===== src/rtl/alu_issue_sched_if.sv =====
// alu_issue_sched_if: dispatch, CDB wakeup, branch-resolution and issue bundle of the ALU issue scheduler
//   master : dispatch / CDB / branch side; drives disp_*, wake_*, br_*; receives disp_ready, iss_*
//   slave  : the scheduler; receives disp_*, wake_*, br_*; drives disp_ready, iss_*
//   wake_pd packs port k at [k*PREG_BITS +: PREG_BITS]
interface alu_issue_sched_if #(
    parameter int PREG_BITS = 6,
    parameter int ROB_BITS  = 4,
    parameter int BR_BITS   = 4,
    parameter int WAKE      = 2
);
    logic                       disp_valid;
    logic                       disp_ready;
    logic [PREG_BITS-1:0]       disp_ps1;
    logic [PREG_BITS-1:0]       disp_ps2;
    logic                       disp_rdy1;
    logic                       disp_rdy2;
    logic                       disp_imm_v;
    logic [31:0]                disp_imm;
    logic [3:0]                 disp_aluop;
    logic [4:0]                 disp_rd;
    logic [PREG_BITS-1:0]       disp_pd;
    logic [ROB_BITS-1:0]        disp_rob;
    logic [BR_BITS-1:0]         disp_brmask;
    logic [WAKE-1:0]            wake_valid;
    logic [WAKE*PREG_BITS-1:0]  wake_pd;
    logic                       br_valid;
    logic                       br_mispred;
    logic [$clog2(BR_BITS)-1:0] br_idx;
    logic                       iss_valid;
    logic [PREG_BITS-1:0]       iss_ps1;
    logic [PREG_BITS-1:0]       iss_ps2;
    logic                       iss_imm_v;
    logic [31:0]                iss_imm;
    logic [3:0]                 iss_aluop;
    logic [4:0]                 iss_rd;
    logic [PREG_BITS-1:0]       iss_pd;
    logic [ROB_BITS-1:0]        iss_rob;
    logic [BR_BITS-1:0]         iss_brmask;

    modport master (
        output disp_valid, disp_ps1, disp_ps2, disp_rdy1, disp_rdy2, disp_imm_v, disp_imm,
               disp_aluop, disp_rd, disp_pd, disp_rob, disp_brmask, wake_valid, wake_pd,
               br_valid, br_mispred, br_idx,
        input  disp_ready, iss_valid, iss_ps1, iss_ps2, iss_imm_v, iss_imm, iss_aluop,
               iss_rd, iss_pd, iss_rob, iss_brmask
    );

    modport slave (
        input  disp_valid, disp_ps1, disp_ps2, disp_rdy1, disp_rdy2, disp_imm_v, disp_imm,
               disp_aluop, disp_rd, disp_pd, disp_rob, disp_brmask, wake_valid, wake_pd,
               br_valid, br_mispred, br_idx,
        output disp_ready, iss_valid, iss_ps1, iss_ps2, iss_imm_v, iss_imm, iss_aluop,
               iss_rd, iss_pd, iss_rob, iss_brmask
    );
endinterface


===== src/rtl/alu_issue_sched.sv =====
// alu_issue_sched: oldest-ready-first issue queue for the single ALU pipe
//   clk            in   clock
//   rst            in   asynchronous reset, active low
//   bus            slave modport of alu_issue_sched_if (dispatch, wakeup, branch, issue packet)
//   perf_issue_cnt out  (ALU_SCHED_PERF_EN only) cycles with iss_valid
//   perf_stall_cnt out  (ALU_SCHED_PERF_EN only) cycles with a resident entry but no winner
// Optional feature macro: ALU_SCHED_PERF_EN
module alu_issue_sched #(
    parameter int DEPTH     = 8,
    parameter int PREG_BITS = 6,
    parameter int ROB_BITS  = 4,
    parameter int BR_BITS   = 4,
    parameter int WAKE      = 2
) (
    input  logic               clk,
    input  logic               rst,
`ifdef ALU_SCHED_PERF_EN
    output logic [31:0]        perf_issue_cnt,
    output logic [31:0]        perf_stall_cnt,
`endif
    alu_issue_sched_if.slave   bus
);
    localparam int IW = $clog2(DEPTH);
    localparam int OW = $clog2(DEPTH + 1);

    logic [DEPTH-1:0]     r_valid, r_rdy1, r_rdy2, r_imm_v;
    logic [PREG_BITS-1:0] r_ps1 [DEPTH];
    logic [PREG_BITS-1:0] r_ps2 [DEPTH];
    logic [PREG_BITS-1:0] r_pd [DEPTH];
    logic [31:0]          r_imm [DEPTH];
    logic [3:0]           r_aluop [DEPTH];
    logic [4:0]           r_rd [DEPTH];
    logic [ROB_BITS-1:0]  r_rob [DEPTH];
    logic [BR_BITS-1:0]   r_brmask [DEPTH];
    // r_age[i][j] set: entry i is older than entry j (only meaningful for valid pairs)
    logic [DEPTH-1:0]     r_age [DEPTH];
    logic [OW-1:0]        r_occ;

    logic [DEPTH-1:0]     w_req, w_win, w_kill, w_wk1, w_wk2, w_valid_nxt;
    logic [BR_BITS-1:0]   w_brclr;
    logic [IW-1:0]        w_free, w_sel;
    logic [OW-1:0]        w_occ_nxt;
    logic                 w_any, w_acc, w_wr, w_brk, w_brc, w_dwk1, w_dwk2;

    assign w_brk          = bus.br_valid & bus.br_mispred;
    assign w_brc          = bus.br_valid & ~bus.br_mispred;
    assign w_brclr        = w_brc ? (BR_BITS'(1) << bus.br_idx) : '0;
    assign bus.disp_ready = (r_occ != OW'(DEPTH));
    assign w_acc          = bus.disp_valid & bus.disp_ready;
    // an accepted op depending on the branch being squashed is simply not written
    assign w_wr           = w_acc & ~(w_brk & bus.disp_brmask[bus.br_idx]);

    always_comb begin
        w_dwk1    = 1'b0;
        w_dwk2    = 1'b0;
        w_wk1     = '0;
        w_wk2     = '0;
        w_kill    = '0;
        w_req     = '0;
        w_win     = '0;
        w_free    = '0;
        w_sel     = '0;
        w_any     = 1'b0;
        w_occ_nxt = '0;
        for (int k = 0; k < WAKE; k++) begin
            w_dwk1 |= bus.wake_valid[k] & (bus.wake_pd[k*PREG_BITS +: PREG_BITS] == bus.disp_ps1);
            w_dwk2 |= bus.wake_valid[k] & (bus.wake_pd[k*PREG_BITS +: PREG_BITS] == bus.disp_ps2);
        end
        for (int i = DEPTH - 1; i >= 0; i--)
            if (!r_valid[i]) w_free = IW'(i);
        for (int i = 0; i < DEPTH; i++) begin
            for (int k = 0; k < WAKE; k++) begin
                w_wk1[i] |= bus.wake_valid[k] & (bus.wake_pd[k*PREG_BITS +: PREG_BITS] == r_ps1[i]);
                w_wk2[i] |= bus.wake_valid[k] & (bus.wake_pd[k*PREG_BITS +: PREG_BITS] == r_ps2[i]);
            end
            w_kill[i] = r_valid[i] & w_brk & r_brmask[i][bus.br_idx];
            w_req[i]  = r_valid[i] & r_rdy1[i] & (r_rdy2[i] | r_imm_v[i]) & ~w_kill[i];
        end
        // winner: a requester with no older requester; at most one such entry exists
        for (int i = 0; i < DEPTH; i++) begin
            w_win[i] = w_req[i];
            for (int j = 0; j < DEPTH; j++)
                if (j != i && w_req[j] && r_age[j][i]) w_win[i] = 1'b0;
            if (w_win[i]) begin
                w_sel = IW'(i);
                w_any = 1'b1;
            end
        end
        w_valid_nxt = r_valid & ~w_kill & ~(w_any ? (DEPTH'(1) << w_sel) : '0);
        if (w_wr) w_valid_nxt[w_free] = 1'b1;
        for (int i = 0; i < DEPTH; i++)
            w_occ_nxt += OW'(w_valid_nxt[i]);
    end

    always_ff @(posedge clk or negedge rst) begin
        if (!rst) begin
            r_valid        <= '0;
            r_rdy1         <= '0;
            r_rdy2         <= '0;
            r_imm_v        <= '0;
            r_occ          <= '0;
            for (int i = 0; i < DEPTH; i++) begin
                r_ps1[i]    <= '0;
                r_ps2[i]    <= '0;
                r_pd[i]     <= '0;
                r_imm[i]    <= '0;
                r_aluop[i]  <= '0;
                r_rd[i]     <= '0;
                r_rob[i]    <= '0;
                r_brmask[i] <= '0;
                r_age[i]    <= '0;
            end
            bus.iss_valid  <= 1'b0;
            bus.iss_ps1    <= '0;
            bus.iss_ps2    <= '0;
            bus.iss_imm_v  <= 1'b0;
            bus.iss_imm    <= '0;
            bus.iss_aluop  <= '0;
            bus.iss_rd     <= '0;
            bus.iss_pd     <= '0;
            bus.iss_rob    <= '0;
            bus.iss_brmask <= '0;
        end else begin
            r_valid <= w_valid_nxt;
            r_occ   <= w_occ_nxt;
            r_rdy1  <= r_rdy1 | w_wk1;
            r_rdy2  <= r_rdy2 | w_wk2;
            for (int i = 0; i < DEPTH; i++)
                r_brmask[i] <= r_brmask[i] & ~w_brclr;
            if (w_wr) begin
                r_ps1[w_free]    <= bus.disp_ps1;
                r_ps2[w_free]    <= bus.disp_ps2;
                r_rdy1[w_free]   <= bus.disp_rdy1 | w_dwk1;
                r_rdy2[w_free]   <= bus.disp_rdy2 | bus.disp_imm_v | w_dwk2;
                r_imm_v[w_free]  <= bus.disp_imm_v;
                r_imm[w_free]    <= bus.disp_imm;
                r_aluop[w_free]  <= bus.disp_aluop;
                r_rd[w_free]     <= bus.disp_rd;
                r_pd[w_free]     <= bus.disp_pd;
                r_rob[w_free]    <= bus.disp_rob;
                r_brmask[w_free] <= bus.disp_brmask & ~w_brclr;
                // newcomer is younger than everything already resident
                for (int j = 0; j < DEPTH; j++) begin
                    r_age[w_free][j] <= 1'b0;
                    if (IW'(j) != w_free) r_age[j][w_free] <= 1'b1;
                end
            end
            bus.iss_valid <= w_any;
            if (w_any) begin
                bus.iss_ps1    <= r_ps1[w_sel];
                bus.iss_ps2    <= r_ps2[w_sel];
                bus.iss_imm_v  <= r_imm_v[w_sel];
                bus.iss_imm    <= r_imm[w_sel];
                bus.iss_aluop  <= r_aluop[w_sel];
                bus.iss_rd     <= r_rd[w_sel];
                bus.iss_pd     <= r_pd[w_sel];
                bus.iss_rob    <= r_rob[w_sel];
                bus.iss_brmask <= r_brmask[w_sel] & ~w_brclr;
            end
        end
    end

`ifdef ALU_SCHED_PERF_EN
    always_ff @(posedge clk or negedge rst) begin
        if (!rst) begin
            perf_issue_cnt <= '0;
            perf_stall_cnt <= '0;
        end else begin
            perf_issue_cnt <= perf_issue_cnt + 32'(bus.iss_valid);
            perf_stall_cnt <= perf_stall_cnt + 32'((|r_valid) & ~w_any);
        end
    end
`endif
endmodule


===== src/flat_wrapper.sv =====
// flat-port wrapper written by rule: the top's interface ports become plain ports
module alu_issue_sched_flat 
#(
    parameter int DEPTH     = 8,
    parameter int PREG_BITS = 6,
    parameter int ROB_BITS  = 4,
    parameter int BR_BITS   = 4,
    parameter int WAKE      = 2
)
  (clk, rst, bus_disp_valid, bus_disp_ps1, bus_disp_ps2, bus_disp_rdy1, bus_disp_rdy2, bus_disp_imm_v, bus_disp_imm, bus_disp_aluop, bus_disp_rd, bus_disp_pd, bus_disp_rob, bus_disp_brmask, bus_wake_valid, bus_wake_pd, bus_br_valid, bus_br_mispred, bus_br_idx, bus_disp_ready, bus_iss_valid, bus_iss_ps1, bus_iss_ps2, bus_iss_imm_v, bus_iss_imm, bus_iss_aluop, bus_iss_rd, bus_iss_pd, bus_iss_rob, bus_iss_brmask);
  alu_issue_sched_if #(.PREG_BITS(PREG_BITS), .ROB_BITS(ROB_BITS), .BR_BITS(BR_BITS), .WAKE(WAKE)) bus_i ();
  input  logic clk;
  input  logic rst;
  input wire logic [$bits(bus_i.disp_valid)-1:0] bus_disp_valid;
  input wire logic [$bits(bus_i.disp_ps1)-1:0] bus_disp_ps1;
  input wire logic [$bits(bus_i.disp_ps2)-1:0] bus_disp_ps2;
  input wire logic [$bits(bus_i.disp_rdy1)-1:0] bus_disp_rdy1;
  input wire logic [$bits(bus_i.disp_rdy2)-1:0] bus_disp_rdy2;
  input wire logic [$bits(bus_i.disp_imm_v)-1:0] bus_disp_imm_v;
  input wire logic [$bits(bus_i.disp_imm)-1:0] bus_disp_imm;
  input wire logic [$bits(bus_i.disp_aluop)-1:0] bus_disp_aluop;
  input wire logic [$bits(bus_i.disp_rd)-1:0] bus_disp_rd;
  input wire logic [$bits(bus_i.disp_pd)-1:0] bus_disp_pd;
  input wire logic [$bits(bus_i.disp_rob)-1:0] bus_disp_rob;
  input wire logic [$bits(bus_i.disp_brmask)-1:0] bus_disp_brmask;
  input wire logic [$bits(bus_i.wake_valid)-1:0] bus_wake_valid;
  input wire logic [$bits(bus_i.wake_pd)-1:0] bus_wake_pd;
  input wire logic [$bits(bus_i.br_valid)-1:0] bus_br_valid;
  input wire logic [$bits(bus_i.br_mispred)-1:0] bus_br_mispred;
  input wire logic [$bits(bus_i.br_idx)-1:0] bus_br_idx;
  output wire logic [$bits(bus_i.disp_ready)-1:0] bus_disp_ready;
  output wire logic [$bits(bus_i.iss_valid)-1:0] bus_iss_valid;
  output wire logic [$bits(bus_i.iss_ps1)-1:0] bus_iss_ps1;
  output wire logic [$bits(bus_i.iss_ps2)-1:0] bus_iss_ps2;
  output wire logic [$bits(bus_i.iss_imm_v)-1:0] bus_iss_imm_v;
  output wire logic [$bits(bus_i.iss_imm)-1:0] bus_iss_imm;
  output wire logic [$bits(bus_i.iss_aluop)-1:0] bus_iss_aluop;
  output wire logic [$bits(bus_i.iss_rd)-1:0] bus_iss_rd;
  output wire logic [$bits(bus_i.iss_pd)-1:0] bus_iss_pd;
  output wire logic [$bits(bus_i.iss_rob)-1:0] bus_iss_rob;
  output wire logic [$bits(bus_i.iss_brmask)-1:0] bus_iss_brmask;
  assign bus_i.disp_valid = bus_disp_valid;
  assign bus_i.disp_ps1 = bus_disp_ps1;
  assign bus_i.disp_ps2 = bus_disp_ps2;
  assign bus_i.disp_rdy1 = bus_disp_rdy1;
  assign bus_i.disp_rdy2 = bus_disp_rdy2;
  assign bus_i.disp_imm_v = bus_disp_imm_v;
  assign bus_i.disp_imm = bus_disp_imm;
  assign bus_i.disp_aluop = bus_disp_aluop;
  assign bus_i.disp_rd = bus_disp_rd;
  assign bus_i.disp_pd = bus_disp_pd;
  assign bus_i.disp_rob = bus_disp_rob;
  assign bus_i.disp_brmask = bus_disp_brmask;
  assign bus_i.wake_valid = bus_wake_valid;
  assign bus_i.wake_pd = bus_wake_pd;
  assign bus_i.br_valid = bus_br_valid;
  assign bus_i.br_mispred = bus_br_mispred;
  assign bus_i.br_idx = bus_br_idx;
  assign bus_disp_ready = bus_i.disp_ready;
  assign bus_iss_valid = bus_i.iss_valid;
  assign bus_iss_ps1 = bus_i.iss_ps1;
  assign bus_iss_ps2 = bus_i.iss_ps2;
  assign bus_iss_imm_v = bus_i.iss_imm_v;
  assign bus_iss_imm = bus_i.iss_imm;
  assign bus_iss_aluop = bus_i.iss_aluop;
  assign bus_iss_rd = bus_i.iss_rd;
  assign bus_iss_pd = bus_i.iss_pd;
  assign bus_iss_rob = bus_i.iss_rob;
  assign bus_iss_brmask = bus_i.iss_brmask;
  alu_issue_sched #(.DEPTH(DEPTH), .PREG_BITS(PREG_BITS), .ROB_BITS(ROB_BITS), .BR_BITS(BR_BITS), .WAKE(WAKE)) u_core (.clk(clk), .rst(rst), .bus(bus_i));
endmodule

===== config.mk =====
export PLATFORM = ihp-sg13g2
export DESIGN_NAME = alu_issue_sched_flat
export DESIGN_NICKNAME = d
export VERILOG_FILES = /design/src/rtl/alu_issue_sched_if.sv /design/src/rtl/alu_issue_sched.sv /design/src/flat_wrapper.sv
export SDC_FILE = /design/constraint.sdc
export NUM_CORES = 2
export LEC_CHECK = 0
export BUFFER_PORTS_ARGS = -buffer_cell sg13g2_buf_4
export CAP_MARGIN = 10
export CORE_ASPECT_RATIO = 1.75
export CORE_UTILIZATION = 61
export CTS_CLUSTER_DIAMETER = 80
export CTS_CLUSTER_SIZE = 5
export DETAILED_ROUTE_END_ITERATION = 16
export HOLD_SLACK_MARGIN = 0.12
export PLACE_DENSITY_LB_ADDON = 0.1
export SYNTH_ARGS = -nofsm -noshare
export SYNTH_HDL_FRONTEND = slang
export SYNTH_SLANG_ARGS = --single-unit

===== constraint.sdc =====
create_clock -name clk -period 3.1 [get_ports clk]
set_clock_uncertainty 0.15 [all_clocks]
set_input_delay 0.465 -clock clk [delete_from_list [all_inputs] [get_ports clk]]
set_output_delay 0.465 -clock clk [all_outputs]
set_load 0.05 [all_outputs]

* Yosys cells after proc, flatten, opt, wreduce, memory -nomap -nowiden
Index checks and enable logic that the tools add are counted.
** Storage, ports and cells
- Bits in registers :: 705
- Output and inout bits :: 70
- Word-level logic and storage cells :: 551
** Operators by class
- $add $sub $neg :: 7
- Magnitude comparators :: 7
- Equality and inequality tests :: 44
- Shifts and indexed selects :: 2
- Multiplexer cells :: 181
- Bitwise operators :: 164
- Reduce and logical (&&, ||, !) cells :: 59
** Operators with widths (count)
- $and 64x64->64 :: 8
- $not 64->64 :: 8
- $bwmux 256 :: 1
- $eq 6x6->1 :: 36
- $demux 8 s3 :: 8
- $mux 8 :: 20
- $bwmux 48 :: 3
- $mux 32 :: 4
- $bmux 32 s3 :: 1
- $bwmux 32 :: 3
- $demux 32 s3 :: 1
- $or 8x8->8 :: 11
- $and 1x1->1 :: 81
- $mux 1 :: 77
- $logic_and 1x1->1 :: 58
- $bmux 6 s3 :: 3
- $mux 6 :: 8
- $mux 3 :: 15
- $and 4x4->4 :: 10
- $bwmux 40 :: 1
- $bmux 4 s3 :: 3
- $mux 4 :: 9
- $or 1x1->1 :: 29
- $add 4x1->4 :: 6
- other kinds (29) :: 60

* Depth between registers and ports, before layout
- Depth after elaboration :: 45
- Mapped depth :: 21
- Depth with buffers taken out :: 13

* Worst setup path before layout
No wires, ideal clock.
- Path kind :: input port to flip-flop
- From :: in bus_br_idx[1]
- To :: reg u_core.r_occ[2]
- Setup time :: 0.118 ns
- Data arrival time :: 2.538 ns
- Data required time :: 2.832 ns
- Path slack :: 0.294 ns
- Stages on the path :: 19
- Buffers on the path :: 6
- Path through :: buf_16 > buf_16 > mux2_1 > a21o_1 > buf_2 > nor4_1 > nor4_2 > nand2_1 > nand4_1 > buf_8 > o21ai_1 > buf_4 > and3_2 > buf_4 > nor4_2 > xnor2_1 > o21ai_1 > a21oi_2 > mux2_1
** Between the ends
- Longest elaborated chain between the ends :: 33
- Elaborated cells on any way between the ends :: 187
** Ends and longest elaborated chain
- start: declaration :: RTL line flat_wrapper.sv:30 : input wire logic [$bits(bus_i.br_idx)-1:0] bus_br_idx;
- $bmux 1 s2 :: RTL line alu_issue_sched.sv:76 : w_kill[i] = r_valid[i] & w_brk & r_brmask[i][bus.br_idx];
- $mux 1 (implied by the code) :: RTL line alu_issue_sched.sv:76
- $and 1x1->1 :: RTL line alu_issue_sched.sv:76
- $not 1->1 :: RTL line alu_issue_sched.sv:77 : w_req[i] = r_valid[i] & r_rdy1[i] & (r_rdy2[i] | r_imm_v[i]) & ~w_kill[i];
- $and 1x1->1 :: RTL line alu_issue_sched.sv:77
- $logic_and 1x1->1 :: RTL line alu_issue_sched.sv:83 : if (j != i && w_req[j] && r_age[j][i]) w_win[i] = 1'b0;
- $mux 1 (7 in a row) :: RTL line alu_issue_sched.sv:83
- $mux 1 :: RTL line alu_issue_sched.sv:84 : if (w_win[i]) begin
- [8 not listed]
- $not 8->8 :: RTL line alu_issue_sched.sv:89 : w_valid_nxt = r_valid & ~w_kill & ~(w_any ? (DEPTH'(1) << w_sel) : '0);
- $and 8x8->8 :: RTL line alu_issue_sched.sv:89
- $or 8x8->8 (no line)
- $mux 8 (*) :: RTL line alu_issue_sched.sv:90 : if (w_wr) w_valid_nxt[w_free] = 1'b1;
- $add 1x1->2 :: RTL line alu_issue_sched.sv:92 : w_occ_nxt += OW'(w_valid_nxt[i]);
- $add 4x1->4 (5 in a row) :: RTL line alu_issue_sched.sv:92
- $add 4x1->4 (*) :: RTL line alu_issue_sched.sv:92
- via u_core.w_occ_nxt[2] :: RTL line alu_issue_sched.sv:42 : logic [OW-1:0] w_occ_nxt;
- end signal: assignment :: RTL line alu_issue_sched.sv:125 : r_occ <= w_occ_nxt;
- end: declaration :: RTL line alu_issue_sched.sv:37 : logic [OW-1:0] r_occ;
The timed path passes the listed nets; every way through them passes the cells marked *. The select of a mux whose other input is x is not followed.
A chain may end at the register's enable or synchronous reset.

* Worst setup path after layout
- From :: in bus_br_idx[0]
- To :: reg u_core.r_occ[2]
The elaborated chain is that of the path after synthesis.

==> flow_metrics.env <==
export IMPL_cts_root_buf="buf_16"
export IMPL_cts_sinks=697
export IMPL_max_freq_mhz=325
export IMPL_synth_ff_type="dfrbpq_1"
export IMPL_fin_ws_ps=23.9
export IMPL_antenna_found_initial=0
export IMPL_start_kind="input port"
export IMPL_status="finished, violations left"
export IMPL_taps=0
export IMPL_synth_top_cell_area_share_pct=54.9
export IMPL_r2r_start="u_core.r_brmask[24]"
export IMPL_pre_cts_ws_ps=-272
export IMPL_drv_fanout=1
export IMPL_dieArea_sq_um=126000
export IMPL_synth_avg_cell_area_sq_um=20.0
export IMPL_netlist_area_sq_um=62200
export IMPL_start_util_pct=61.6
export IMPL_syn_inst=3116
export IMPL_gp_congestion=0.559
export IMPL_endpoint_kind="register"
export IMPL_rr_endpoint="u_core.r_occ[2]"
export IMPL_cts_tree="done"
export IMPL_crit_path_end="u_core.r_occ[2]"
export IMPL_ys_top_cells_by_area="dfrbpq_1 (55%), mux2_1 (15%), buf_1 (4.5%), a21oi_1 (4.1%), nand2_1 (2.7%)"
export IMPL_io_pins=161
export IMPL_grt_overflow_total=0
export IMPL_min_path_type="reg2reg"
export IMPL_regArea_sq_um=34100
export IMPL_seq_power_share_pct=41.6
export IMPL_synth_seq_area_share_pct=54.9
export IMPL_synth_most_common_cell="dfrbpq_1"
export IMPL_n_fill_cell=3763
export IMPL_holdWs_ps=145
export IMPL_p_clk_share_pct=28.2
export IMPL_drv_slew=0
export IMPL_switching_power_w=0.0128
export IMPL_clk_path_buf_depth=4
export IMPL_ys_ff_latch=697
export IMPL_clk_pin_slew_worst_paths_ps=20
export IMPL_grt_util_all_layers_pct=14.8
export IMPL_cap_violations=0
export IMPL_yosys_top_cells_count="dfrbpq_1 (697), mux2_1 (524), buf_1 (390), a21oi_1 (278), nand2_1 (228)"
export IMPL_failed_checks="fanout limit"
export IMPL_fp_dieH_microns=458
export IMPL_power_leakage_nw=2310
export IMPL_port_buffers=160
export IMPL_regToRegSetupSlack_ps=200
export IMPL_r2r_cells=14
export IMPL_cts_buffers=189
export IMPL_ir_drop_mv=35.0
export IMPL_die_width_microns=276
export IMPL_worst_pin_slew_ps=692
export IMPL_min_period_ps=3080
export IMPL_swShare_pct=27.9
export IMPL_yosys_area_top_type="dfrbpq_1"
export IMPL_drt_first_iter_violations=2131
export IMPL_worstHoldStart="u_core.r_age[6]"
export IMPL_grt_pass1_wl_mm=216
export IMPL_insertion_delay_ps=420
export IMPL_grt_max_degree=17
export IMPL_path_max_fanout=8
export IMPL_firstDrtPassIters=6
export IMPL_grt_pass1_vias=27500
export IMPL_cp_required_ps=3240
export IMPL_cellPowerDensity_nw_per_um2=604
export IMPL_core_area_sq_um=101000
export IMPL_syn_num_nets=3207
export IMPL_critPathArrivalTime_ps=3220
export IMPL_ant_nets=0
export IMPL_cts_resized=0
export IMPL_p_int_w=0.0331
export IMPL_placementRows=111
export IMPL_vias_per_cell=7.50
export IMPL_p_comb_share_pct=30.2
export IMPL_drive_gt1_share_pct=14.6
export IMPL_vias=27300
export IMPL_drc=0
export IMPL_rsz0062_at_grt="no"
export IMPL_path_class="in2reg"
export IMPL_finish_utilization_pct=75.3
export IMPL_routed_wirelength_mm=144
export IMPL_setup_violations=0
export IMPL_yosysWarnings=1
export IMPL_syn_to_final_growth_pct=22.2
export IMPL_hpwl_mm=108
export IMPL_nets=3723
export IMPL_n_antenna_cell=0
export IMPL_cts_max_level=5
export IMPL_multi_input_area_sq_um=24400
export IMPL_critical_path_startpoint="bus_br_idx[0]"
export IMPL_hold_path_cell_count=2
export IMPL_synth_distinct_cells=36
export IMPL_min_period_over_period_pct=99.2
export IMPL_hold_viol=0
export IMPL_wl_per_cell_microns=39.7
export IMPL_maxSlewHeadroom_pct=72.4
[per-stage QoR]
step                      cell area (sq um)  cells  power (W)  TNS (ps)
after floorplan                       62200   3116     0.0272         0
after detailed placement              66000   3386     0.0327     -8880
final                                 76100   3643     0.0460         0
after global routing                  76100   3643     0.0477         0
after CTS                             76100   3643     0.0458         0
after global placement                66000   3386     0.0323     -5530
[kinds of logic (layout without fill, tap and decap cells)]
logic type	count (synthesis)	in the layout	share of synthesized area (%)
AO/OA/AOI/OAI	650	650	11.0
XOR/XNOR	222	222	5.18
buffers and inverters	487	1014	5.89
flip-flops	697	697	54.9
multiplexers	525	525	15.3
AND/OR/NAND/NOR	535	535	7.76
[layer usage]
| layer | wire (microns) | track usage, % |
|---|---|---|
| Metal5 | 223 | 0.0273 |
| Metal4 | 12800 | 2.17 |
| Metal3 | 53300 | 19.1 |
| Metal2 | 78200 | 40.3 |
[sequential cells by signal, summed over array words and instances, names as in the netlist, 32 cells and up]
name / flops
u_core.bus.iss_imm: 32
u_core.r_brmask: 32
u_core.r_imm: 256
u_core.r_ps1: 48
u_core.r_pd: 48
u_core.r_rd: 40
u_core.r_rob: 32
u_core.r_aluop: 32
u_core.r_ps2: 48
u_core.r_age: 56
[cell usage in the layout, fill, tap and decap left out, types with 82 or more instances in the layout]
cell | synthesis | final
xnor2_1 | 113 | 113
xor2_1 | 109 | 109
nand2_1 | 228 | 228
buf_16 | 2 | 201
buf_4 | 7 | 189
buf_1 | 390 | 390
nor4_1 | 82 | 82
o21ai_1 | 115 | 115
a21oi_1 | 278 | 278
a21o_1 | 95 | 95
mux2_1 | 524 | 524
dfrbpq_1 | 697 | 697
[area by class of cell]
type                       count  area share [%]
clock buffer                 202            12.0
inverter                      62           0.444
multi-input combinational   1932            32.1
sequential                   697            44.9
timing repair buffer         750            10.6
[power by group through the flow]
stage,registers (W),logic [W],clock network [W]
after floorplan,0.0188,0.00841,0
after global placement,0.0190,0.0132,0
after detailed placement,0.0191,0.0135,0
after CTS,0.0191,0.0137,0.0129
after global routing,0.0194,0.0150,0.0133
final,0.0191,0.0139,0.0130
[worst min path at each step]
stage / end
2_1_floorplan: u_core.r_age[16]
5_1_grt: u_core.r_brmask[21]
3_3_place_gp: u_core.r_age[20]
4_1_cts: u_core.r_age[27]
6_report: u_core.r_age[6]
3_5_place_dp: u_core.r_age[6]
[critical path, cell delays in order]
cell and delay [ps]:
buf_4 70, nand3b_1 200, buf_2 140, buf_1 170, a21oi_2 200, nor4_1 110
nor4_1 330, nand4_1 200, or4_1 210, o21ai_1 130, buf_2 150, nor2_1 60
nor4_2 210, xnor2_1 190, o21ai_1 120, a21oi_2 100, mux2_1 170
[timing repair]
action,CTS,global route
endpoints found under the hold margin,388,0
setup buffers,0,0
hold buffers,55,0
(Power assumes the default switching activity.)
